File: src/rtl/uart_axis_fifo.sv
// Full-duplex UART bridging AXI-Stream byte streams, with a FWFT FIFO on each direction.
// Optional parity frame bit enabled by defining UART_AXIS_PARITY_EN.
//
// state    | meaning
// IDLE     | line idle; RX waits for a low level, TX waits for a queued character
// START    | RX qualifies the start bit at its centre; TX drives the start bit
// DATA     | DATA_WIDTH bits, LSB first, one bit per DIVIDER cycles
// PARITY   | parity bit (only with UART_AXIS_PARITY_EN)
// STOP     | RX samples the first stop bit and pushes; TX holds STOP_BITS stop bits
module uart_axis_fifo #(
  parameter int DATA_WIDTH    = 8,
  parameter int DIVIDER       = 100,
  parameter int DIVIDER_WIDTH = 7,
  parameter int STOP_BITS     = 1,
  parameter int PARITY_ODD    = 0,
  parameter int FIFO_AW       = 4
) (
  input  logic                  aclk,
  input  logic                  arstn,
  input  logic [DATA_WIDTH-1:0] s_data_tdata,
  input  logic                  s_data_tvalid,
  output logic                  s_data_tready,
  output logic [DATA_WIDTH-1:0] m_data_tdata,
  output logic [1:0]            m_data_tuser,
  output logic                  m_data_tvalid,
  input  logic                  m_data_tready,
  output logic                  rx_overrun,
  output logic [FIFO_AW:0]      tx_level,
  output logic [FIFO_AW:0]      rx_level,
  input  logic                  rx,
  output logic                  tx
);

  localparam int DEPTH = 1 << FIFO_AW;
  localparam int RXW   = DATA_WIDTH + 2;
  localparam int BIT_W = $clog2(DATA_WIDTH);
  localparam logic [DIVIDER_WIDTH-1:0] CNT_LAST  = DIVIDER_WIDTH'(DIVIDER - 1);
  localparam logic [DIVIDER_WIDTH-1:0] CNT_HALF  = DIVIDER_WIDTH'(DIVIDER / 2 - 1);
  localparam logic [BIT_W-1:0]         BIT_LAST  = BIT_W'(DATA_WIDTH - 1);
  localparam logic                     STOP_LAST = 1'(STOP_BITS - 1);
  localparam logic [FIFO_AW:0]         LVL_FULL  = (FIFO_AW + 1)'(DEPTH);

  typedef enum logic [2:0] {
    S_IDLE,
    S_START,
    S_DATA,
`ifdef UART_AXIS_PARITY_EN
    S_PARITY,
`endif
    S_STOP
  } uart_state_t;

  // ---------------- TX FIFO ----------------
  logic [DATA_WIDTH-1:0] tx_mem [DEPTH];
  logic [FIFO_AW:0]      tx_wr_ptr, tx_rd_ptr;
  logic                  tx_full, tx_empty, tx_push, tx_pop, ready_en;
  logic [DATA_WIDTH-1:0] tx_head;

  assign tx_level      = tx_wr_ptr - tx_rd_ptr;
  assign tx_full       = (tx_level == LVL_FULL);
  assign tx_empty      = (tx_level == '0);
  assign s_data_tready = ready_en & ~tx_full;
  assign tx_push       = s_data_tvalid & s_data_tready;
  assign tx_head       = tx_mem[tx_rd_ptr[FIFO_AW-1:0]];

  always_ff @(posedge aclk) begin
    if (!arstn) begin
      ready_en  <= 1'b0;
      tx_wr_ptr <= '0;
      tx_rd_ptr <= '0;
    end else begin
      ready_en <= 1'b1;
      if (tx_push) tx_wr_ptr <= tx_wr_ptr + 1'b1;
      if (tx_pop)  tx_rd_ptr <= tx_rd_ptr + 1'b1;
    end
  end

  always_ff @(posedge aclk) begin
    if (tx_push) tx_mem[tx_wr_ptr[FIFO_AW-1:0]] <= s_data_tdata;
  end

  // ---------------- TX FSM ----------------
  uart_state_t              tx_state, tx_next;
  logic [DIVIDER_WIDTH-1:0] tx_cnt;
  logic [BIT_W-1:0]         tx_bit_idx;
  logic                     tx_stop_idx;
  logic [DATA_WIDTH-1:0]    tx_shift;
  logic                     tx_tick, tx_bit;
`ifdef UART_AXIS_PARITY_EN
  logic                     tx_par;
`endif

  assign tx_tick = (tx_cnt == CNT_LAST);

  always_ff @(posedge aclk) begin
    if (!arstn) tx_state <= S_IDLE;
    else        tx_state <= tx_next;
  end

  always_comb begin
    tx_next = tx_state;
    tx_pop  = 1'b0;
    tx_bit  = 1'b1;
    case (tx_state)
      S_IDLE: begin
        if (!tx_empty) begin
          tx_pop  = 1'b1;
          tx_next = S_START;
        end
      end
      S_START: begin
        tx_bit = 1'b0;
        if (tx_tick) tx_next = S_DATA;
      end
      S_DATA: begin
        tx_bit = tx_shift[0];
        if (tx_tick && tx_bit_idx == BIT_LAST)
`ifdef UART_AXIS_PARITY_EN
          tx_next = S_PARITY;
`else
          tx_next = S_STOP;
`endif
      end
`ifdef UART_AXIS_PARITY_EN
      S_PARITY: begin
        tx_bit = tx_par;
        if (tx_tick) tx_next = S_STOP;
      end
`endif
      S_STOP: begin
        // a queued character starts right after the last stop bit, no idle cycle
        if (tx_tick && tx_stop_idx == STOP_LAST) begin
          if (!tx_empty) begin
            tx_pop  = 1'b1;
            tx_next = S_START;
          end else begin
            tx_next = S_IDLE;
          end
        end
      end
      default: tx_next = S_IDLE;
    endcase
  end

  always_ff @(posedge aclk) begin
    if (!arstn) begin
      tx          <= 1'b1;
      tx_cnt      <= '0;
      tx_bit_idx  <= '0;
      tx_stop_idx <= 1'b0;
      tx_shift    <= '0;
    end else begin
      tx <= tx_bit;
      if (tx_pop) begin
        tx_shift    <= tx_head;
        tx_cnt      <= '0;
        tx_bit_idx  <= '0;
        tx_stop_idx <= 1'b0;
      end else if (tx_state != S_IDLE) begin
        tx_cnt <= tx_tick ? '0 : tx_cnt + 1'b1;
        if (tx_tick && tx_state == S_DATA) begin
          tx_shift   <= tx_shift >> 1;
          tx_bit_idx <= tx_bit_idx + 1'b1;
        end
        if (tx_tick && tx_state == S_STOP) tx_stop_idx <= tx_stop_idx + 1'b1;
      end
    end
  end

`ifdef UART_AXIS_PARITY_EN
  always_ff @(posedge aclk) begin
    if (!arstn)      tx_par <= 1'b0;
    else if (tx_pop) tx_par <= (^tx_head) ^ 1'(PARITY_ODD);
  end
`endif

  // ---------------- RX synchroniser + FSM ----------------
  logic                     rx_meta, rx_sync;
  uart_state_t              rx_state, rx_next;
  logic [DIVIDER_WIDTH-1:0] rx_cnt;
  logic [BIT_W-1:0]         rx_bit_idx;
  logic [DATA_WIDTH-1:0]    rx_shift;
  logic                     rx_tick, rx_push_req, rx_par_err;

  always_ff @(posedge aclk) begin
    if (!arstn) begin
      rx_meta <= 1'b1;
      rx_sync <= 1'b1;
    end else begin
      rx_meta <= rx;
      rx_sync <= rx_meta;
    end
  end

  assign rx_tick = (rx_cnt == CNT_LAST);

  always_ff @(posedge aclk) begin
    if (!arstn) rx_state <= S_IDLE;
    else        rx_state <= rx_next;
  end

  always_comb begin
    rx_next     = rx_state;
    rx_push_req = 1'b0;
    case (rx_state)
      S_IDLE:  if (!rx_sync) rx_next = S_START;
      // a start bit that is high again at its centre was a glitch
      S_START: if (rx_cnt == CNT_HALF) rx_next = rx_sync ? S_IDLE : S_DATA;
      S_DATA: begin
        if (rx_tick && rx_bit_idx == BIT_LAST)
`ifdef UART_AXIS_PARITY_EN
          rx_next = S_PARITY;
`else
          rx_next = S_STOP;
`endif
      end
`ifdef UART_AXIS_PARITY_EN
      S_PARITY: if (rx_tick) rx_next = S_STOP;
`endif
      S_STOP: begin
        if (rx_tick) begin
          rx_push_req = 1'b1;
          rx_next     = S_IDLE;
        end
      end
      default: rx_next = S_IDLE;
    endcase
  end

  always_ff @(posedge aclk) begin
    if (!arstn) begin
      rx_cnt     <= '0;
      rx_bit_idx <= '0;
      rx_shift   <= '0;
    end else begin
      case (rx_state)
        S_IDLE: begin
          rx_cnt     <= '0;
          rx_bit_idx <= '0;
        end
        S_START: rx_cnt <= (rx_cnt == CNT_HALF) ? '0 : rx_cnt + 1'b1;
        default: begin
          rx_cnt <= rx_tick ? '0 : rx_cnt + 1'b1;
          if (rx_tick && rx_state == S_DATA) begin
            rx_shift   <= {rx_sync, rx_shift[DATA_WIDTH-1:1]};
            rx_bit_idx <= rx_bit_idx + 1'b1;
          end
        end
      endcase
    end
  end

`ifdef UART_AXIS_PARITY_EN
  always_ff @(posedge aclk) begin
    if (!arstn)
      rx_par_err <= 1'b0;
    else if (rx_state == S_PARITY && rx_tick)
      rx_par_err <= rx_sync ^ (^rx_shift) ^ 1'(PARITY_ODD);
  end
`else
  assign rx_par_err = 1'b0;
`endif

  // ---------------- RX FIFO ----------------
  logic [RXW-1:0]   rx_mem [DEPTH];
  logic [FIFO_AW:0] rx_wr_ptr, rx_rd_ptr;
  logic             rx_full, rx_empty, rx_push, rx_pop;
  logic [RXW-1:0]   rx_head;

  assign rx_level      = rx_wr_ptr - rx_rd_ptr;
  assign rx_full       = (rx_level == LVL_FULL);
  assign rx_empty      = (rx_level == '0);
  assign m_data_tvalid = ~rx_empty;
  assign rx_pop        = m_data_tvalid & m_data_tready;
  assign rx_push       = rx_push_req & (~rx_full | rx_pop);
  assign rx_head       = rx_mem[rx_rd_ptr[FIFO_AW-1:0]];
  assign {m_data_tuser, m_data_tdata} = rx_empty ? '0 : rx_head;

  always_ff @(posedge aclk) begin
    if (!arstn) begin
      rx_wr_ptr  <= '0;
      rx_rd_ptr  <= '0;
      rx_overrun <= 1'b0;
    end else begin
      rx_overrun <= rx_push_req & rx_full & ~rx_pop;
      if (rx_push) rx_wr_ptr <= rx_wr_ptr + 1'b1;
      if (rx_pop)  rx_rd_ptr <= rx_rd_ptr + 1'b1;
    end
  end

  always_ff @(posedge aclk) begin
    if (rx_push) rx_mem[rx_wr_ptr[FIFO_AW-1:0]] <= {rx_par_err, ~rx_sync, rx_shift};
  end

endmodule

File: config.mk
export PLATFORM = ihp-sg13g2
export DESIGN_NAME = uart_axis_fifo
export DESIGN_NICKNAME = d
export VERILOG_FILES = /design/src/rtl/uart_axis_fifo.sv
export SDC_FILE = /design/constraint.sdc
export NUM_CORES = 1
export LEC_CHECK = 0
export BUFFER_PORTS_ARGS = -buffer_cell sg13g2_buf_4
export CORE_MARGIN = 30
export CORE_UTILIZATION = 35
export DETAILED_ROUTE_END_ITERATION = 6
export GPL_ROUTABILITY_DRIVEN = 0
export PLACE_DENSITY_LB_ADDON = 0.2
export SETUP_SLACK_MARGIN = 0.02
export SLEW_MARGIN = 20
export SYNTH_ARGS = -nofsm -noshare
export SYNTH_HDL_FRONTEND = slang
export SYNTH_SLANG_ARGS = --single-unit
File: constraint.sdc
create_clock -name aclk -period 1.57 [get_ports aclk]
set_input_delay 0.157 -clock aclk [delete_from_list [all_inputs] [get_ports aclk]]
set_output_delay 0.157 -clock aclk [all_outputs]
set_load 0.1 [all_outputs]
File: ihp-sg13g2_excerpts/config.mk
# Excerpt of ihp-sg13g2/config.mk
# A value set with ?= is a default, which the design's own settings replace.
export DONT_USE_CELLS += \
sg13g2_lgcp_1 \
sg13g2_sighold \
sg13g2_slgcp_1 \
sg13g2_dfrbp_2
export IO_PLACER_V ?= Metal2
export IO_PLACER_H ?= Metal3
export MIN_ROUTING_LAYER    ?= Metal2
export MAX_ROUTING_LAYER    ?= Metal5
File: ihp-sg13g2_excerpts/tech.lef
# Excerpt of ihp-sg13g2/lef/sg13g2_tech.lef
LAYER Metal1
  TYPE ROUTING ;
  DIRECTION HORIZONTAL ;
  PITCH 0.42 ;
  WIDTH 0.16 ;
END Metal1
LAYER Metal2
  TYPE ROUTING ;
  DIRECTION VERTICAL ;
  PITCH 0.48 ;
  WIDTH 0.20 ;
END Metal2
LAYER Metal3
  TYPE ROUTING ;
  DIRECTION HORIZONTAL ;
  PITCH 0.42 ;
  WIDTH 0.20 ;
END Metal3
LAYER Metal4
  TYPE ROUTING ;
  DIRECTION VERTICAL ;
  PITCH 0.48 ;
  WIDTH 0.20 ;
END Metal4
LAYER Metal5
  TYPE ROUTING ;
  DIRECTION HORIZONTAL ;
  PITCH 0.42 ;
  WIDTH 0.20 ;
END Metal5
# Excerpt of ihp-sg13g2/lef/sg13g2_stdcell.lef
SITE CoreSite
  CLASS CORE ;
  SIZE 0.48 BY 3.78 ;
END CoreSite
File: ihp-sg13g2_excerpts/setRC.tcl
# Excerpt of ihp-sg13g2/setRC.tcl
# Resistance in kohm and capacitance in pF, per um of wire. Final timing uses extracted values instead.
set_layer_rc -layer Metal2 -resistance 2.53519E-03 -capacitance 1.69121E-04
set_layer_rc -layer Metal3 -resistance 1.54329E-03 -capacitance 1.82832E-04
set_layer_rc -layer Metal4 -resistance 6.31424E-04 -capacitance 1.66454E-04
set_layer_rc -layer Metal5 -resistance 6.84051E-04 -capacitance 8.57431E-05
set_wire_rc -signal -resistance 2.07259E-03 -capacitance 1.73072E-04
set_wire_rc -clock -resistance 2.48603E-03 -capacitance 1.44812E-04
File: ihp-sg13g2_excerpts/cells.lib
/* Excerpt of the cell library that the flow read, with its values unchanged. Cells: for some kinds
   of gate, the type with the most instances after synthesis (run 1). Some cells of the worst setup
   path after layout (run 1) are included. Delay tables are given for some arcs of that path. The
   other tables are samples, cut to their first index points. Everything else is left out. */
/* ihp-sg13g2/lib/sg13g2_stdcell_typ_1p20V_25C.lib */
library (sg13g2_stdcell_typ_1p20V_25C) {
  delay_model : table_lookup;
  capacitive_load_unit (1,pf);
  leakage_power_unit : "1pW";
  time_unit : "1ns";
  voltage_unit : "1V";
  input_threshold_pct_fall : 50;
  input_threshold_pct_rise : 50;
  nom_temperature : 25;
  nom_voltage : 1.2;
  output_threshold_pct_fall : 50;
  output_threshold_pct_rise : 50;
  slew_lower_threshold_pct_fall : 20;
  slew_lower_threshold_pct_rise : 20;
  slew_upper_threshold_pct_fall : 80;
  slew_upper_threshold_pct_rise : 80;
  operating_conditions (sg13g2_stdcell_typ_1p20V_25C) {
    process : 1;
    temperature : 25;
    voltage : 1.2;
  }
  lu_table_template (TIMING_DELAY_7x7ds1) {
    variable_1 : input_net_transition;
    variable_2 : total_output_net_capacitance;
  }
  power_lut_template (passive_POWER_7x1ds1) {
    variable_1 : input_transition_time;
  }
  cell (sg13g2_a21oi_1) {
    area : 9.072;
    cell_leakage_power : 114.477;
    pin (Y) {
      direction : "output";
      function : "!((A1*A2)+B1)";
      max_capacitance : 0.3;
    }
    pin (A1) {
      direction : "input";
      capacitance : 0.00301392;
    }
    pin (A2) {
      direction : "input";
      capacitance : 0.00304949;
    }
    pin (B1) {
      direction : "input";
      capacitance : 0.00287829;
    }
  }
  cell (sg13g2_and2_2) {
    area : 10.8864;
    pin (X) {
      direction : "output";
      function : "(A*B)";
      max_capacitance : 0.6;
      timing () {
        related_pin : "B";
        timing_sense : positive_unate;
        timing_type : combinational;
        cell_fall (TIMING_DELAY_7x7ds1) {
          index_1 ("0.0186, 0.0966, 0.174, 0.3294, 0.6408, 1.263, 2.5074");
          index_2 ("0.001, 0.0468, 0.078, 0.1296, 0.216, 0.36, 0.6");
          values ( \
            "0.074497, 0.139171, 0.174708, 0.232381, 0.328443, 0.488032, 0.753832", \
            "0.114146, 0.179688, 0.215261, 0.273043, 0.369015, 0.528655, 0.794549", \
            "0.142229, 0.209803, 0.245501, 0.303353, 0.399345, 0.559058, 0.824932", \
            "0.18397, 0.255724, 0.29167, 0.349391, 0.445371, 0.605014, 0.870596", \
            "0.242549, 0.323511, 0.359714, 0.41697, 0.512888, 0.672195, 0.937362", \
            "0.315957, 0.410957, 0.44954, 0.508176, 0.602222, 0.761617, 1.02617", \
            "0.411332, 0.526276, 0.568827, 0.629233, 0.725502, 0.883789, 1.14748" \
          );
        }
      }
    }
    pin (A) {
      direction : "input";
      capacitance : 0.00253864;
    }
    pin (B) {
      direction : "input";
      capacitance : 0.00255322;
    }
  }
  cell (sg13g2_buf_1) {
    area : 7.2576;
    cell_leakage_power : 110.317;
    pin (X) {
      direction : "output";
      function : "A";
      max_capacitance : 0.3;
      timing () {
        related_pin : "A";
        timing_sense : positive_unate;
        timing_type : combinational;
        cell_fall (TIMING_DELAY_7x7ds1) {
          index_1 ("0.0186, 0.0966, 0.174, 0.3294, 0.6408, 1.263, 2.5074");
          index_2 ("0.001, 0.0234, 0.039, 0.0648, 0.108, 0.18, 0.3");
          values ( \
            "0.0526983, 0.107891, 0.142774, 0.200168, 0.296146, 0.455843, 0.722237", \
            "0.0854813, 0.142136, 0.177085, 0.234525, 0.330515, 0.491617, 0.756459", \
            "0.105421, 0.163464, 0.198522, 0.256115, 0.352066, 0.511884, 0.778005", \
            "0.132725, 0.194589, 0.229552, 0.287209, 0.383192, 0.54323, 0.809102", \
            "0.16867, 0.237272, 0.27227, 0.32979, 0.425438, 0.585066, 0.851331", \
            "0.212305, 0.292907, 0.329177, 0.387075, 0.482603, 0.641712, 0.908017", \
            "0.262584, 0.362418, 0.402889, 0.463657, 0.559591, 0.719389, 0.985341" \
          );
        }
      }
    }
    pin (A) {
      direction : "input";
      capacitance : 0.00226339;
    }
  }
  cell (sg13g2_dfrbpq_1) {
    area : 48.9888;
    cell_leakage_power : 510.516;
    pin (Q) {
      direction : "output";
      function : "IQ";
      max_capacitance : 0.3;
    }
    pin (CLK) {
      direction : "input";
      capacitance : 0.00276968;
      internal_power () {
        rise_power (passive_POWER_7x1ds1) {
          index_1 ("0.0186, 0.0966");
          values ( \
            "0.0110468, 0.0106605" \
          );
        }
      }
    }
    pin (D) {
      direction : "input";
      capacitance : 0.00141962;
    }
    pin (RESET_B) {
      direction : "input";
      capacitance : 0.00508666;
    }
    ff (IQ,IQN) {
      clear : "RESET_B'";
      clocked_on : "CLK";
      next_state : "D";
    }
  }
  cell (sg13g2_mux2_1) {
    area : 18.144;
    cell_leakage_power : 246.339;
    pin (X) {
      direction : "output";
      function : "(!S*A0)+(S*A1)";
      max_capacitance : 0.3;
    }
    pin (A0) {
      direction : "input";
      capacitance : 0.00278055;
    }
    pin (A1) {
      direction : "input";
      capacitance : 0.00288461;
    }
    pin (S) {
      direction : "input";
      capacitance : 0.00505031;
    }
  }
  cell (sg13g2_nor2_1) {
    area : 7.2576;
    cell_leakage_power : 82.9235;
    pin (Y) {
      direction : "output";
      function : "!(A+B)";
      max_capacitance : 0.3;
    }
    pin (A) {
      direction : "input";
      capacitance : 0.00304068;
    }
    pin (B) {
      direction : "input";
      capacitance : 0.00291906;
    }
  }
  cell (sg13g2_nor4_2) {
    area : 21.7728;
    pin (Y) {
      direction : "output";
      function : "!(A+B+C+D)";
      max_capacitance : 0.6;
      timing () {
        related_pin : "B";
        timing_sense : negative_unate;
        timing_type : combinational;
        cell_rise (TIMING_DELAY_7x7ds1) {
          index_1 ("0.0186, 0.0966, 0.174, 0.3294, 0.6408, 1.263, 2.5074");
          index_2 ("0.001, 0.0468, 0.078, 0.1296, 0.216, 0.36, 0.6");
          values ( \
            "0.106402, 0.381209, 0.565723, 0.870422, 1.38039, 2.23012, 3.64633", \
            "0.131772, 0.407908, 0.592791, 0.898184, 1.40872, 2.25888, 3.6756", \
            "0.148284, 0.429142, 0.614416, 0.91995, 1.43094, 2.28123, 3.69725", \
            "0.171035, 0.469407, 0.655678, 0.961455, 1.47611, 2.32276, 3.73989", \
            "0.198486, 0.541047, 0.735455, 1.04524, 1.55715, 2.40812, 3.82583", \
            "0.229612, 0.652975, 0.869757, 1.19948, 1.724, 2.5772, 3.99471", \
            "0.283305, 0.82364, 1.08197, 1.45514, 2.02385, 2.90841, 4.33699" \
          );
        }
      }
    }
    pin (A) {
      direction : "input";
      capacitance : 0.00575888;
    }
    pin (B) {
      direction : "input";
      capacitance : 0.00571716;
    }
    pin (C) {
      direction : "input";
      capacitance : 0.00567206;
    }
    pin (D) {
      direction : "input";
      capacitance : 0.00553397;
    }
  }
}
**Word-level counts from Yosys, hierarchy flattened**

Memories as Yosys holds them, arrays and structs flattened. A register that Yosys moved wholly into a read port is not among the register bits.
Cells that the tools add are included.

- Add/subtract/negate cells: 11
- Equal/unequal tests: 21
- Mux-type cells: 37
- Bitwise operators: 16
- Reduce and logical (&&, ||, !) cells: 23

Operators with widths:

| operator | count |
|---|---|
| $mux W3 | 9 |
| $mux W8 | 3 |
| $pmux W3 S4 | 2 |
| $mux W7 | 3 |
| $add A5 B1 Y5 const B | 4 |
| $mux W4 | 4 |
| $ne A2 B2 Y1 const B | 8 |
| $add A7 B1 Y7 const B | 2 |
| $eq A7 B7 Y1 const B | 2 |
| $pmux W7 S2 | 1 |
| $eq A3 B2 Y1 const B | 4 |
| $eq A5 B5 Y1 const B | 2 |
| $logic_not A5 Y1 | 2 |
| $mux W1 | 10 |
| $mux W10 | 1 |
| $reduce_and A2 Y1 | 5 |
| $sub A5 B5 Y5 | 2 |
| $not A1 Y1 | 9 |
| $reduce_and A4 Y1 | 2 |
| $eq A7 B6 Y1 const B | 1 |
| $add A3 B1 Y3 const B | 2 |
| $and A1 B1 Y1 | 6 |
| $eq A3 B1 Y1 const B | 2 |
| $eq A3 B3 Y1 const B | 2 |
| other kinds (10) | 20 |

- Register bits: 68
- Bits in writable memories: 272
- Input port bits: 13
- Output and inout bits: 24
- Logic and storage cells: 128
- Memories kept: 2

Memories:

| name | depth | bits a word | rd ports | clocked after memory_dff | wr ports | RTL line | text |
|---|---|---|---|---|---|---|---|
| rx_mem | 16 | 9 | 1 | 1 | 1 | 265 | `logic [RXW-1:0] rx_mem [DEPTH];` |
| tx_mem | 16 | 8 | 1 | 1 | 1 | 54 | `logic [DATA_WIDTH-1:0] tx_mem [DEPTH];` |

**Depth between registers and ports, before layout**

Gate-level depths: netlist (run 1).

- Depth after elaboration: 8
- Gate-level depth with buffers: 13
- Gate-level depth less buffers: 7

**Least setup slack after synthesis (run 1)**

Ideal clock, no wire load.

- Kind: reg-to-output
- Start: reg rx_rd_ptr[0]
- End: out m_data_tdata[0]
- Arrival: 2.148 ns
- Required time: 1.413 ns
- Slack: -0.735 ns
- Stages on the path, launching flop included: 10
- Buffers on the path: 2
- Cell sequence: dfrbpq_1 > buf_2 > xor2_1 > or3_1 > or2_1 > a21oi_1 > or2_1 > buf_1 > inv_2 > and2_1

- Word-level cells in the longest chain between the ends: 3

RTL lines:

| item | RTL line | text |
|---|---|---|
| from (decl) | 266 | `logic [FIFO_AW:0] rx_wr_ptr, rx_rd_ptr;` |
| from (signal assigned) | 287 | `if (rx_pop) rx_rd_ptr <= rx_rd_ptr + 1'b1;` |
| $sub A5 B5 Y5 | 270 | `assign rx_level = rx_wr_ptr - rx_rd_ptr;` |
| via rx_level[0] | 29 | `output logic [FIFO_AW:0] rx_level,` |
| $logic_not A5 Y1 | 272 | `assign rx_empty = (rx_level == '0);` |
| $mux W10 | 277 | `assign {m_data_tuser, m_data_tdata} = rx_empty ? '0 : rx_head;` |
| to (decl) | 23 | `output logic [DATA_WIDTH-1:0] m_data_tdata,` |

The timed path passes the listed nets, and every way through them passes these cells.

**Worst setup path in the final report (run 1)**

- Start: reg rx_rd_ptr[4]
- End: out m_data_tdata[3]

- Word-level cells in the longest chain between the ends: 3

RTL lines:

| item | RTL line |
|---|---|
| $sub A5 B5 Y5 | 270 |
| $logic_not A5 Y1 | 272 |
| $mux W10 | 277 |

Every way passes these cells.

**Use of the excerpt's cells after synthesis (run 1)**

Cells by type:

| library cell | count | total area (um2) |
|---|---|---|
| dfrbpq_1 | 346 | 16950.1 |
| mux2_1 | 285 | 5171.0 |
| buf_1 | 84 | 609.6 |
| nor2_1 | 64 | 464.5 |
| a21oi_1 | 40 | 362.9 |
| nor4_2 | 6 | 130.6 |
| other types (34) | 452 | 7031.9 |
| total | 1277 | 30720.7 |

**Slew, load and delay along the final worst setup path (run 1)**

With extracted wires. A load is pins plus wire; the timer also models wire resistance, so a delay can differ from the table's value at that load.

- Kind: reg-to-output
- Clock arrival at the launching flip-flop: 0.2762 ns

Arc by arc:

| library cell | timing arc | edge in and out | wire delay to the input (ns) | slew at the input (ns) | fanout | load (pF) | arc delay (ns) |
|---|---|---|---|---|---|---|---|
| dfrbpq_1 | CLK->Q | rise->rise | 0.0000 | 0.0244 | 4 | 0.0220 | 0.2201 |
| xnor2_1 | A->Y | rise->rise | 0.0002 | 0.0964 | 5 | 0.0251 | 0.2282 |
| nand2_1 | B->Y | rise->fall | 0.0002 | 0.2296 | 1 | 0.0086 | 0.1263 |
| nor4_2 | B->Y | fall->rise | 0.0001 | 0.0832 | 2 | 0.0101 | 0.1821 |
| or2_1 | B->X | rise->rise | 0.0002 | 0.1441 | 1 | 0.0094 | 0.1246 |
| buf_8 | A->X | rise->rise | 0.0000 | 0.0499 | 2 | 0.0618 | 0.0934 |
| inv_16 | A->Y | rise->fall | 0.0034 | 0.0440 | 8 | 0.0302 | 0.0291 |
| buf_1 | A->X | fall->fall | 0.0005 | 0.0175 | 2 | 0.0070 | 0.0670 |
| and2_2 | B->X | fall->fall | 0.0000 | 0.0307 | 1 | 0.0185 | 0.1052 |
| buf_16 | A->X | fall->fall | 0.0002 | 0.0431 | 1 | 0.1040 | 0.0921 |

- Arrival: 1.5516 ns
- Required time: 1.4130 ns
- Slack: -0.1386 ns

==> out/results.env, run 1 <==
DIODES=0
CLOCKBUFFERDEPTH=3
PERIOD_MINUS_SLACK_NS=1.709
SYNTH_SEQUENTIAL_AREA_RATIO_PCT=55.17
PLACE_HPWL_UM=40180
ROUTE.DETAILED.VIAS_PER_INST=5.684
POST-ROUTE-DRC-COUNT=0
FINAL-MAX-SLEW-VIOLATION-COUNT=0
ANTENNA_FOUND_INITIAL=0
MIN-DELAY-PATH-CLASS='in -> reg'
DETAIL_ROUTE.ITER0.VIOLATIONS=380
SITE_ROW_COUNT=78
SYNTH_TOP_FLOP_CELL='sg13g2_dfrbpq_1'
OVERFLOW=0
FAILED_CHECKS='negative setup slack'
SYNTHESIS.AREA_UM2=30720
VDD.IR_DROP.WORST_uV=8776
PLACEABLECOREAREA_UM2=87180
FINALCRITPERIODSHARE_PCT=108.8
DEPTH_OF_THE_CTS_H_TREE=3
TOP_LEVEL_PORTS=37
POWER_DENSITY_nW_PER_UM2=613.0
FIN_TOTAL_PWR_mW=23.71
DIE_AREA_UM2=126900
AREA_GROWTH_PCT=25.91
NUMCLOCKSINKS=346
DRV_FANOUT=0
CP_NUM_BUF_INV=4
SETUP_TNS_NS=-16.11
CTS_TREE='done'
FMAXACHIEVABLE_MHz=585.3
CRITICAL_PATH_REQUIRED_NS=1.41
NETS=1858
AVGSYNTHCELLAREA_UM2=24.06
DP.CELLS=1741
RSZ0062_AT_GRT='yes'
TRITONCTS.NUM_BUFFERS=53
PATH_MAX_FANOUT=8
SLEW_HEADROOM_PCT=86.60
TIMING.FINAL.WS_SETUP_NS=-0.1386
RUN_STATUS='finished with violations'
CRITICAL_PATH_CLASS='reg -> out'
CP.ARRIVAL_NS=1.55
SYNTH.FF_LATCH_COUNT=346
GRT_USE_TOTAL_PCT=5.579
DRTPASS1ITERATIONS=4
FP.DIEW_UM=356.3
FINALHOLDVIOLCOUNT=0
TIGHTESTPINTRANSITION_NS=0.3361
LAYOUT_COMMONEST_CELL='sg13g2_tiehi'
CRITICAL-PATH-SLOWEST-CELL='sg13g2_xnor2_1'
SYNTH_CELL_TYPE_COUNT=40
VIAS_IN_THE_FIRST_GLOBAL_ROUTE=11570
DIE_Y_UM=356.3
ANT_NETS=0
SETUP_VIOLATIONS_FINAL=252
WORSTPATHCELLLIST='xnor2_1, nand2_1, nor4_2, or2_1, buf_8, inv_16, buf_1, and2_2, buf_16'
CLK_PIN_SLEW_WORST_PATHS_NS=0.02
LARGEST_NET_DEGREE_AT_THE_START_OF_GLOBAL_ROUTING=9
CRITICAL_PATH.ENDPOINT_TYPE='output port'
INITIAL_CORE_UTIL_PCT=35.24
DRV_CAP=0
SKEW_NS=0.008750
ROUTE.DETAILED.WL_PER_INST_UM=29.40
POSTSYNTHCELLCOUNT=1277
CLKLATENCYLATEPIN_NS=0.28
TIMING.CRITICAL_PATH.MAX_DELAY_FAMILY='simple AND/OR/NAND/NOR gates'
CTS_ROOT_BUFFER='sg13g2_buf_16'
SYNTHESIS.YOSYS.WARNINGS=1
POWER.STATIC_LEAKAGE_nW=3306
CRITICAL_PATH.STARTPOINT_TYPE='register'
MOSTFREQUENTLAYOUTCELLS='sg13g2_tiehi (346), sg13g2_dfrbpq_1 (339), sg13g2_mux2_1 (285)'
LAYOUTNONFILLERINSTCOUNT=1848
GRT_PASS1_WL_UM=82980
VIAS=10500
CRITICAL_PATH.MAX_STAGE_DELAY_NS=0.23
PORT-BUFFER-COUNT=35
DRIVE_GT1_SHARE_PCT=16.13
WIRELENGTH_UM=54330
FILLER_CELL_COUNT=4942
TAP_CELLS=0
[metal layers]
| metal | vias up | wire length [µm] | track usage (%) |
|---|---|---|---|
| Metal1 | 5713 | - | - |
| Metal2 | 4711 | 29090 | 13.16 |
| Metal3 | 80 | 24890 | 9.493 |
| Metal4 | 0 | 350 | 0 |
| Metal5 | - | 0 | 0 |
[worst reg2reg max path, stage delays in order (launching register included)]
cell and delay [ns]:
sg13g2_dfrbpq_2 0.22, sg13g2_buf_1 0.09, sg13g2_nor2b_2 0.04, sg13g2_a21o_1 0.15, sg13g2_buf_1 0.08, sg13g2_o21ai_1 0.14
sg13g2_a21oi_2 0.10, sg13g2_nor3_2 0.15, sg13g2_buf_2 0.15, sg13g2_nand3_1 0.10, sg13g2_buf_4 0.13, sg13g2_buf_16 0.09
sg13g2_mux2_1 0.13
[path summary, 6_finish.rpt]
path	start	to	slack, ns	cells past startpoint
worst max-delay path	rx_rd_ptr[4]$_SDFFE_PN0P_	m_data_tdata[3]	-0.14	9
worst min-delay path	s_data_tdata[5]	tx_mem[5][5]$_DFFE_PP_	0.09	2
worst max register to register	rx_wr_ptr[1]$_SDFFE_PN0P_	rx_mem[2][1]$_DFFE_PP_	-0.12	12
worst min register to register	rx_meta$_SDFF_PN1_	rx_sync$_SDFF_PN1_	0.26	1
[sequential cells by signal (all words and copies together), names as in the netlist, named ones only]
signal,flops
rx_cnt,7
tx_bit_idx,3
rx_mem,144
tx_cnt,7
rx_overrun,1
tx_rd_ptr,5
rx_state,2
rx_wr_ptr,5
rx_sync,1
rx_meta,1
ready_en,1
rx_rd_ptr,5
rx_bit_idx,3
tx_wr_ptr,5
tx_stop_idx,1
tx_state,2
tx_shift,8
rx_shift,8
tx_mem,128
tx,1
[through the flow]
| stage | setup WS (ns) | cell area, µm² | util, % | hold WS, ns |
|---|---|---|---|---|
| 4_1_cts | -0.2059 | 38340 | 43.97 | 0.03297 |
| 5_1_grt | -0.2731 | 38680 | 44.37 | 0.03100 |
| 6_report | -0.1386 | 38680 | 44.37 | 0.08806 |
| 3_5_place_dp | -0.1377 | 34940 | 40.08 | 0.2569 |
| 3_3_place_gp | -0.1297 | 34940 | 40.08 | 0.2581 |
| 2_1_floorplan | -0.4642 | 33410 | - | 0.1892 |
[kinds of logic after synthesis]
logic type,synth area share [%]
flip-flops,55.17
XOR/XNOR,1.937
multiplexers,26.38
AND/OR/NAND/NOR,7.885
other,0.04725
AO/OA/AOI/OAI,3.441
buffers and inverters,5.132
[cell usage after synthesis, drive strengths merged (2+ instances only)]
cell type  number  area (µm²)
or3             6       76.20
or2             6       54.43
and3            4       50.80
nor2           64       464.5
mux4           77        2934
nand2          42       312.1
nand3          26       235.9
mux2          285        5171
a21oi          42       391.9
nand3b          3       38.10
and4            3       43.55
a21o            8       101.6
nor3           28       304.8
a22oi          20       217.0
buf           137        1450
o21ai          35       317.5
dfrbpq        346       16950
and2           20       181.4
xor2           14       203.2
nand2b         13       128.8
a221oi          2       29.03
nand4          16       174.2
xnor2          27       391.9
nor4           12       196.0
inv            23       127.0
nor2b          15       147.0
[timing repair]
action                                  in CTS  in global routing
endpoints found under the hold margin        2                  0
endpoints found under the setup margin     278                325
hold buffers                                 2                  0
pin swaps                                   59                 42
gates resized for setup                     71                 48
setup buffers                               38                 20
[layout make-up]
cell class | count | area (µm²) | area share, %
flip-flops and latches | 346 | 16960 | 43.85
multi-input cells | 769 | 12460 | 32.22
repair buffers | 305 | 3948 | 10.21
clock buffers | 58 | 2631 | 6.801
tie cells | 347 | 2518 | 6.511
inverters | 23 | 159.7 | 0.4128
[power by group]
group	total, mW	switching, mW	internal [mW]
Combinational	3.10	1.71	1.39
Sequential	12.6	0.139	12.4
Clock	8.04	2.67	5.37
Total	23.7	4.52	19.2
Note: power is estimated with default switching activity, not from simulation.
==> run 2, diff against run 1 <==
--- a/config.mk
+++ b/config.mk
@@ -6,8 +6,10 @@
 export NUM_CORES = 1
 export LEC_CHECK = 0
 export BUFFER_PORTS_ARGS = -buffer_cell sg13g2_buf_4
+export CAP_MARGIN = 20
 export CORE_MARGIN = 30
 export CORE_UTILIZATION = 35
+export CTS_BUF_LIST = sg13g2_buf_8
 export DETAILED_ROUTE_END_ITERATION = 6
 export GPL_ROUTABILITY_DRIVEN = 0
 export PLACE_DENSITY_LB_ADDON = 0.2
==> run 2 against run 1 <==
The run still ends with negative setup slack unresolved; register-to-register slack worse by 0.03 ns; core utilization is 1.3 points lower; global-route usage about the same; sequential share of layout area up 1.3 points; total power is 13% lower; critical path type unchanged; highest routed layer unchanged.
==> out/results.env, run 2 (synthesis gave the netlist of run 1 again) <==
FP.DIEW_UM=356.3
POWER.STATIC_LEAKAGE_nW=3339
TIGHTESTPINTRANSITION_NS=0.3482
WL_METAL3_UM=24650
DRIVE_GT1_SHARE_PCT=16.07
GRT_USE_TOTAL_PCT=5.581
POWER_DENSITY_nW_PER_UM2=550.4
GRT_UTIL_METAL2_PCT=13.18
FILLER_CELL_COUNT=5046
FIN_TOTAL_PWR_mW=20.67
GRT_PASS1_WL_UM=82970
SETUP_VIOLATIONS_FINAL=233
LAYOUTNONFILLERINSTCOUNT=1854
PLACEABLECOREAREA_UM2=87180
ROUTE.DETAILED.VIAS_PER_INST=5.698
ROUTE.DETAILED.WL_PER_INST_UM=29.36
PEAK_USAGE_LAYER_IN_THE_GLOBAL_ROUTING_REPORT='Metal2'
FINALHOLDVIOLCOUNT=0
LARGEST_REGISTER_FFS=144
DP.CELLS=1741
DRV_CAP=0
CTS_ROOT_BUFFER='sg13g2_buf_8'
LARGEST_NET_DEGREE_AT_THE_START_OF_GLOBAL_ROUTING=9
TIMING.FINAL.WS_SETUP_NS=-0.1846
RSZ0062_AT_GRT='yes'
AREA.SEQUENTIAL_UM2=16960
FMAXACHIEVABLE_MHz=569.9
FINAL-MAX-SLEW-VIOLATION-COUNT=0
WIRELENGTH_UM=54440
TAP_CELLS=0
FINALCRITPERIODSHARE_PCT=111.8
VIAS=10570
NUMCLOCKSINKS=346
CLOCKBUFFERDEPTH=3
OVERFLOW=0
CRITICAL_PATH.STARTPOINT_TYPE='register'
TOP_LEVEL_PORTS=37
PATH_MAX_FANOUT=8
CRITICAL_PATH_REQUIRED_NS=1.41
DETAIL_ROUTE.ITER0.VIOLATIONS=386
CTS_TREE='done'
DEPTH_OF_THE_CTS_H_TREE=3
RUN_STATUS='finished with violations'
SITE_ROW_COUNT=78
VDD.IR_DROP.WORST_uV=10140
CRITICAL_PATH.ENDPOINT_TYPE='output port'
CLK_PIN_SLEW_WORST_PATHS_NS=0.04
MOSTFREQUENTLAYOUTCELLS='sg13g2_tiehi (346), sg13g2_dfrbpq_1 (338), sg13g2_mux2_1 (285)'
POST-ROUTE-DRC-COUNT=0
ANT_NETS=0
DRTPASS1ITERATIONS=4
ANTENNA_FOUND_INITIAL=0
FAILED_CHECKS='negative setup slack'
ROUTEDLENGTHMETAL2_UM=29080
TRITONCTS.NUM_BUFFERS=53
DP_SLACK_NS=-0.1377
DIODES=0
AREA_GROWTH_PCT=22.25
SLEW_HEADROOM_PCT=86.11
MULTI_INPUT_AREA_UM2=12470
PLACE_HPWL_UM=40180
DRV_FANOUT=0
SKEW_NS=0.01751
PERIOD_MINUS_SLACK_NS=1.755
DIE_Y_UM=356.3
GRT_USE_METAL4_PCT=0
INITIAL_CORE_UTIL_PCT=35.24
VIAS_IN_THE_FIRST_GLOBAL_ROUTE=11550
USE_METAL3_PCT=9.480
CP.ARRIVAL_NS=1.60
REG2REG_SETUP_SLACK_NS=-0.15
DIE_AREA_UM2=126900
LAYOUT_COMMONEST_CELL='sg13g2_tiehi'
NETS=1863
PORT-BUFFER-COUNT=35
CLKLATENCYLATEPIN_NS=0.31
METAL4_LENGTH_UM=706
CRITICAL_PATH_CLASS='reg -> out'
MIN-DELAY-PATH-CLASS='in -> reg'
run 2: cell types whose count changed in the layout (fill, tap and decap cells not counted), sizes merged:
| cell | delta |
|---|---|
| dlygate4sd3 | +1 |
| buf | +3 |
| inv | +2 |
run 2: cell type report:
type                       count  share of cell area (%)
clock buffer                  57                   3.580
clock inverter                 2                 0.04348
inverter                      23                  0.4155
multi-input combinational    769                   33.21
sequential                   346                   45.17
tie                          347                   6.706
timing repair buffer         310                   10.87
run 2: through the flow:
stage | util [%] | hold slack [ns] | instance area [µm²] | TNS, ns
after floorplan | - | 0.1892 | 33410 | -72.34
final | 43.08 | 0.06165 | 37560 | -17.64
after global routing | 43.08 | 0.008691 | 37560 | -47.54
after detailed placement | 40.08 | 0.2569 | 34940 | -12.53
after CTS | 42.47 | 0.008273 | 37020 | -17.55
after global placement | 40.08 | 0.2581 | 34940 | -10.98
run 2: worst max-delay path, cell delays in order (launching register included):
cell             delay (ns)
sg13g2_dfrbpq_2        0.21
sg13g2_xor2_1          0.12
sg13g2_or3_1           0.17
sg13g2_buf_2           0.09
sg13g2_nor4_2          0.18
sg13g2_or2_1           0.13
sg13g2_buf_8           0.09
sg13g2_inv_16          0.03
sg13g2_buf_1           0.07
sg13g2_and2_2          0.09
sg13g2_buf_8           0.10
run 2: final timing paths:
path,startpoint,end,depth (start not counted)
max,rx_rd_ptr[2]$_SDFFE_PN0P_,m_data_tdata[7],10
min,s_data_tdata[0],tx_mem[3][0]$_DFFE_PP_,2
max reg2reg,rx_wr_ptr[1]$_SDFFE_PN0P_,rx_mem[2][1]$_DFFE_PP_,12
min reg2reg,rx_meta$_SDFF_PN1_,rx_sync$_SDFF_PN1_,1
run 2: timing repair:
action / CTS / global route
hold buffers: 2 / 1
hold endpoints to repair: 2 / 1
pin swaps: 48 / 49
gates resized for setup: 71 / 57
setup endpoints to repair: 292 / 326
setup buffers: 31 / 31
run 2: report_power, final:
part,switching (mW),internal (mW)
Sequential,0.137,12.4
Clock,2.23,2.68
Combinational,1.72,1.50
run 2: per-layer routing:
layer | part of all wire [%] | vias to the layer above
Metal5 | 0 | -
Metal4 | 1.3 | 0
Metal3 | 45 | 93
Metal2 | 53 | 4740
Metal1 | - | 5732
==> run 3, diff against run 2 <==
==> constraint.sdc (replaced) <==
create_clock -name aclk -period 1.5 [get_ports aclk]
set_input_delay 0.15 -clock aclk [delete_from_list [all_inputs] [get_ports aclk]]
set_output_delay 0.15 -clock aclk [all_outputs]
set_load 0.1 [all_outputs]
==> run 3 against run 2 <==
The run still ends with negative setup slack unresolved; die area is the same; sequential cell count unchanged; total power rose by 5.4%; first-iteration DRC count decreased by 1.6%; register-to-register slack worse by 0.08 ns; core utilization is 0.21 points higher; sequential power increased by 5%; final cell count up 0.65%; non-clock buffer count is 11 higher; global-route usage rose by 0.15 points; critical path type unchanged.
==> out/results.env, run 3 (synthesis gave the netlist of run 1 again) <==
RUN_STATUS='finished with violations'
FAILED_CHECKS='negative setup slack'
VDD.IR_DROP.WORST_uV=10020
PLACE_HPWL_UM=40840
GRT_PASS1_WL_UM=84970
SKEW_NS=0.01487
CTS_TREE='done'
SITE_ROW_COUNT=78
CP_NUM_BUF_INV=5
PLACEDINSTANCEAREA_UM2=34970
ROUTE.DETAILED.WL_PER_INST_UM=30.00
FP.DIEW_UM=356.3
CRITICAL-PATH-SLOWEST-CELL='sg13g2_dfrbpq_2'
PEAK_USAGE_LAYER_IN_THE_GLOBAL_ROUTING_REPORT='Metal2'
VIAS=10580
CTS_ROOT_BUFFER='sg13g2_buf_8'
PATH_MAX_FANOUT=7
ANT_NETS=0
DRV_FANOUT=0
GRT_UTIL_METAL2_PCT=13.33
GRT_USE_TOTAL_PCT=5.734
FINALCRITPERIODSHARE_PCT=116.7
CP.ARRIVAL_NS=1.60
HOLD-PATH-ENDPOINT='tx_mem[6][6]$_DFFE_PP_'
FILLER_CELL_COUNT=5066
POWER.SWITCHING_mW=4.353
DRV_CAP=0
CRITICAL_PATH.STARTPOINT_TYPE='register'
NETS=1874
TIGHTESTPINTRANSITION_NS=0.4076
PLACEABLECOREAREA_UM2=87180
ROUTE.DETAILED.VIAS_PER_INST=5.670
RSZ0062_AT_GRT='yes'
FINAL-MAX-SLEW-VIOLATION-COUNT=0
FINALHOLDVIOLCOUNT=0
LARGEST_NET_DEGREE_AT_THE_START_OF_GLOBAL_ROUTING=9
POWER_FRAC_CLOCK_PCT=23.9
LARGEST_REGISTER_FFS=144
CLK_PIN_SLEW_WORST_PATHS_NS=0.03
TIMING.HOLD.WORST_PATH_DEPTH=2
POWER.INTERNAL_mW=17.42
LAYOUT_CELL_AREA_EXCL_FILL_UM2=37740
CLOCKBUFFERDEPTH=3
DRIVE_GT1_SHARE_PCT=17.31
REG2REG_SETUP_SLACK_NS=-0.23
SLEW_HEADROOM_PCT=83.74
OVERFLOW=0
CLKLATENCYLATEPIN_NS=0.31
INITIAL_CORE_UTIL_PCT=35.24
ANTENNA_FOUND_INITIAL=0
GRT_USE_METAL4_PCT=0
CRITICAL_PATH_CLASS='reg -> out'
DIE_Y_UM=356.3
TAP_CELLS=0
TIMING.FINAL.WS_SETUP_NS=-0.2500
POWER_DENSITY_nW_PER_UM2=577.0
SETUP_VIOLATIONS_FINAL=323
CRITICAL_PATH.ENDPOINT_TYPE='output port'
POWER.SHARE.SEQUENTIAL_PCT=60.3
MOSTFREQUENTLAYOUTCELLS='sg13g2_tiehi (346), sg13g2_dfrbpq_1 (339), sg13g2_mux2_1 (284)'
WORST-R2R-CELL-COUNT=12
TRITONCTS.NUM_BUFFERS=53
WIRELENGTH_UM=55970
SETUP_TNS_NS=-47.24
PORT-BUFFER-COUNT=35
WORSTPATHCELLLIST='nand2b_2, a21o_1, buf_1, o21ai_1, a21oi_2, or2_1, buf_8, inv_16, buf_2, and2_2, buf_8'
COMBINATIONAL_POWER_SHARE_PCT=15.8
POWER.STATIC_LEAKAGE_nW=3326
REGTOREGENDPOINT='rx_mem[10][7]$_DFFE_PP_'
TOP_LEVEL_PORTS=37
DIODES=0
NUMCLOCKSINKS=346
CRITICAL_PATH.MAX_STAGE_DELAY_NS=0.20
TIMING.CRITICAL_PATH.MAX_DELAY_FAMILY='buffers and inverters'
VIAS_IN_THE_FIRST_GLOBAL_ROUTE=11820
POWER_SWITCHING_SHARE_PCT=19.99
MIN-DELAY-PATH-CLASS='in -> reg'
DRTPASS1ITERATIONS=4
AREA_GROWTH_PCT=22.86
FMAXACHIEVABLE_MHz=571.4
POST-ROUTE-DRC-COUNT=0
USE_METAL3_PCT=9.911
PERIOD_MINUS_SLACK_NS=1.750
LAYOUT_COMMONEST_CELL='sg13g2_tiehi'
DIE_AREA_UM2=126900
WORST_HOLD_STARTPOINT='s_data_tdata[6]'
DETAIL_ROUTE.ITER0.VIOLATIONS=380
MOST_FREQUENT_CELL_ON_THE_CRITICAL_PATH='sg13g2_buf_8'
WORSTREG2REGSTART='rx_rd_ptr[2]$_SDFFE_PN0P_'
CRITICAL_PATH_REQUIRED_NS=1.35
DEPTH_OF_THE_CTS_H_TREE=3
-- run 3: changes by cell type in the layout (fill, tap and decap cells not counted), moves of 3 or more --
cell | previous run | this run
sg13g2_buf_4 | 33 | 40
sg13g2_buf_1 | 158 | 151
sg13g2_a21oi_2 | 8 | 13
sg13g2_inv_2 | 1 | 4
sg13g2_a21oi_1 | 34 | 29
sg13g2_buf_2 | 39 | 48
-- run 3: how the worst max path moves through the flow --
stage,start,endpoint,cells after the start
after floorplan,rx_wr_ptr[0]$_SDFFE_PN0P_,rx_mem[10][0]$_DFFE_PP_,10
after global routing,rx_rd_ptr[2]$_SDFFE_PN0P_,m_data_tdata[1],11
after CTS,rx_rd_ptr[2]$_SDFFE_PN0P_,m_data_tdata[1],11
after detailed placement,tx_rd_ptr[1]$_SDFFE_PN0P_,tx_mem[8][6]$_DFFE_PP_,9
final,rx_rd_ptr[2]$_SDFFE_PN0P_,m_data_tdata[1],11
after global placement,rx_rd_ptr[1]$_SDFFE_PN0P_,rx_mem[13][4]$_DFFE_PP_,9
-- run 3: layout make-up --
| cell class | count | area [µm²] | area share [%] |
|---|---|---|---|
| inverter | 23 | 156.0 | 0.4134 |
| clock buffer | 57 | 1344 | 3.562 |
| timing repair buffer | 321 | 4228 | 11.20 |
| clock inverter | 3 | 21.77 | 0.05769 |
| sequential | 346 | 16960 | 44.94 |
| tie | 347 | 2518 | 6.672 |
| multi-input combinational | 769 | 12510 | 33.15 |
-- run 3: metal layers --
metal   share of wire (%)  routed length, µm
Metal5                  0                  0
Metal2                 53              29490
Metal4               0.92                513
Metal3                 46              25960
-- run 3: metrics by stage --
step           utilization [%]  power, mW  cells  hold WS, ns  worst slack (ns)
2_1_floorplan                -      15.31   1622       0.1822           -0.5342
3_3_place_gp             40.12      16.24   1751       0.2642           -0.1918
3_5_place_dp             40.12      16.24   1751       0.2615           -0.2167
4_1_cts                  42.88      21.66   1865      0.01327           -0.3030
5_1_grt                  43.29      22.50   1866     0.007697           -0.3866
6_report                 43.29      21.78   1866      0.06258           -0.2500
-- run 3: power groups by stage --
stage | clock (mW) | sequential (mW) | combinational [mW]
detailed placement | 0 | 13.3 | 2.97
global placement | 0 | 13.3 | 2.97
finish | 5.20 | 13.1 | 3.45
global route | 5.63 | 13.2 | 3.71
floorplan | 0 | 13.2 | 2.10
CTS | 5.29 | 13.1 | 3.23
-- run 3: what timing repair did --
action | in CTS | in global routing
setup buffers | 62 | 23
cloned | 0 | 0
hold buffers | 4 | 1
endpoints found under the setup margin | 321 | 339
pin swaps | 52 | 51
endpoints found under the hold margin | 4 | 1
resized for setup | 94 | 53
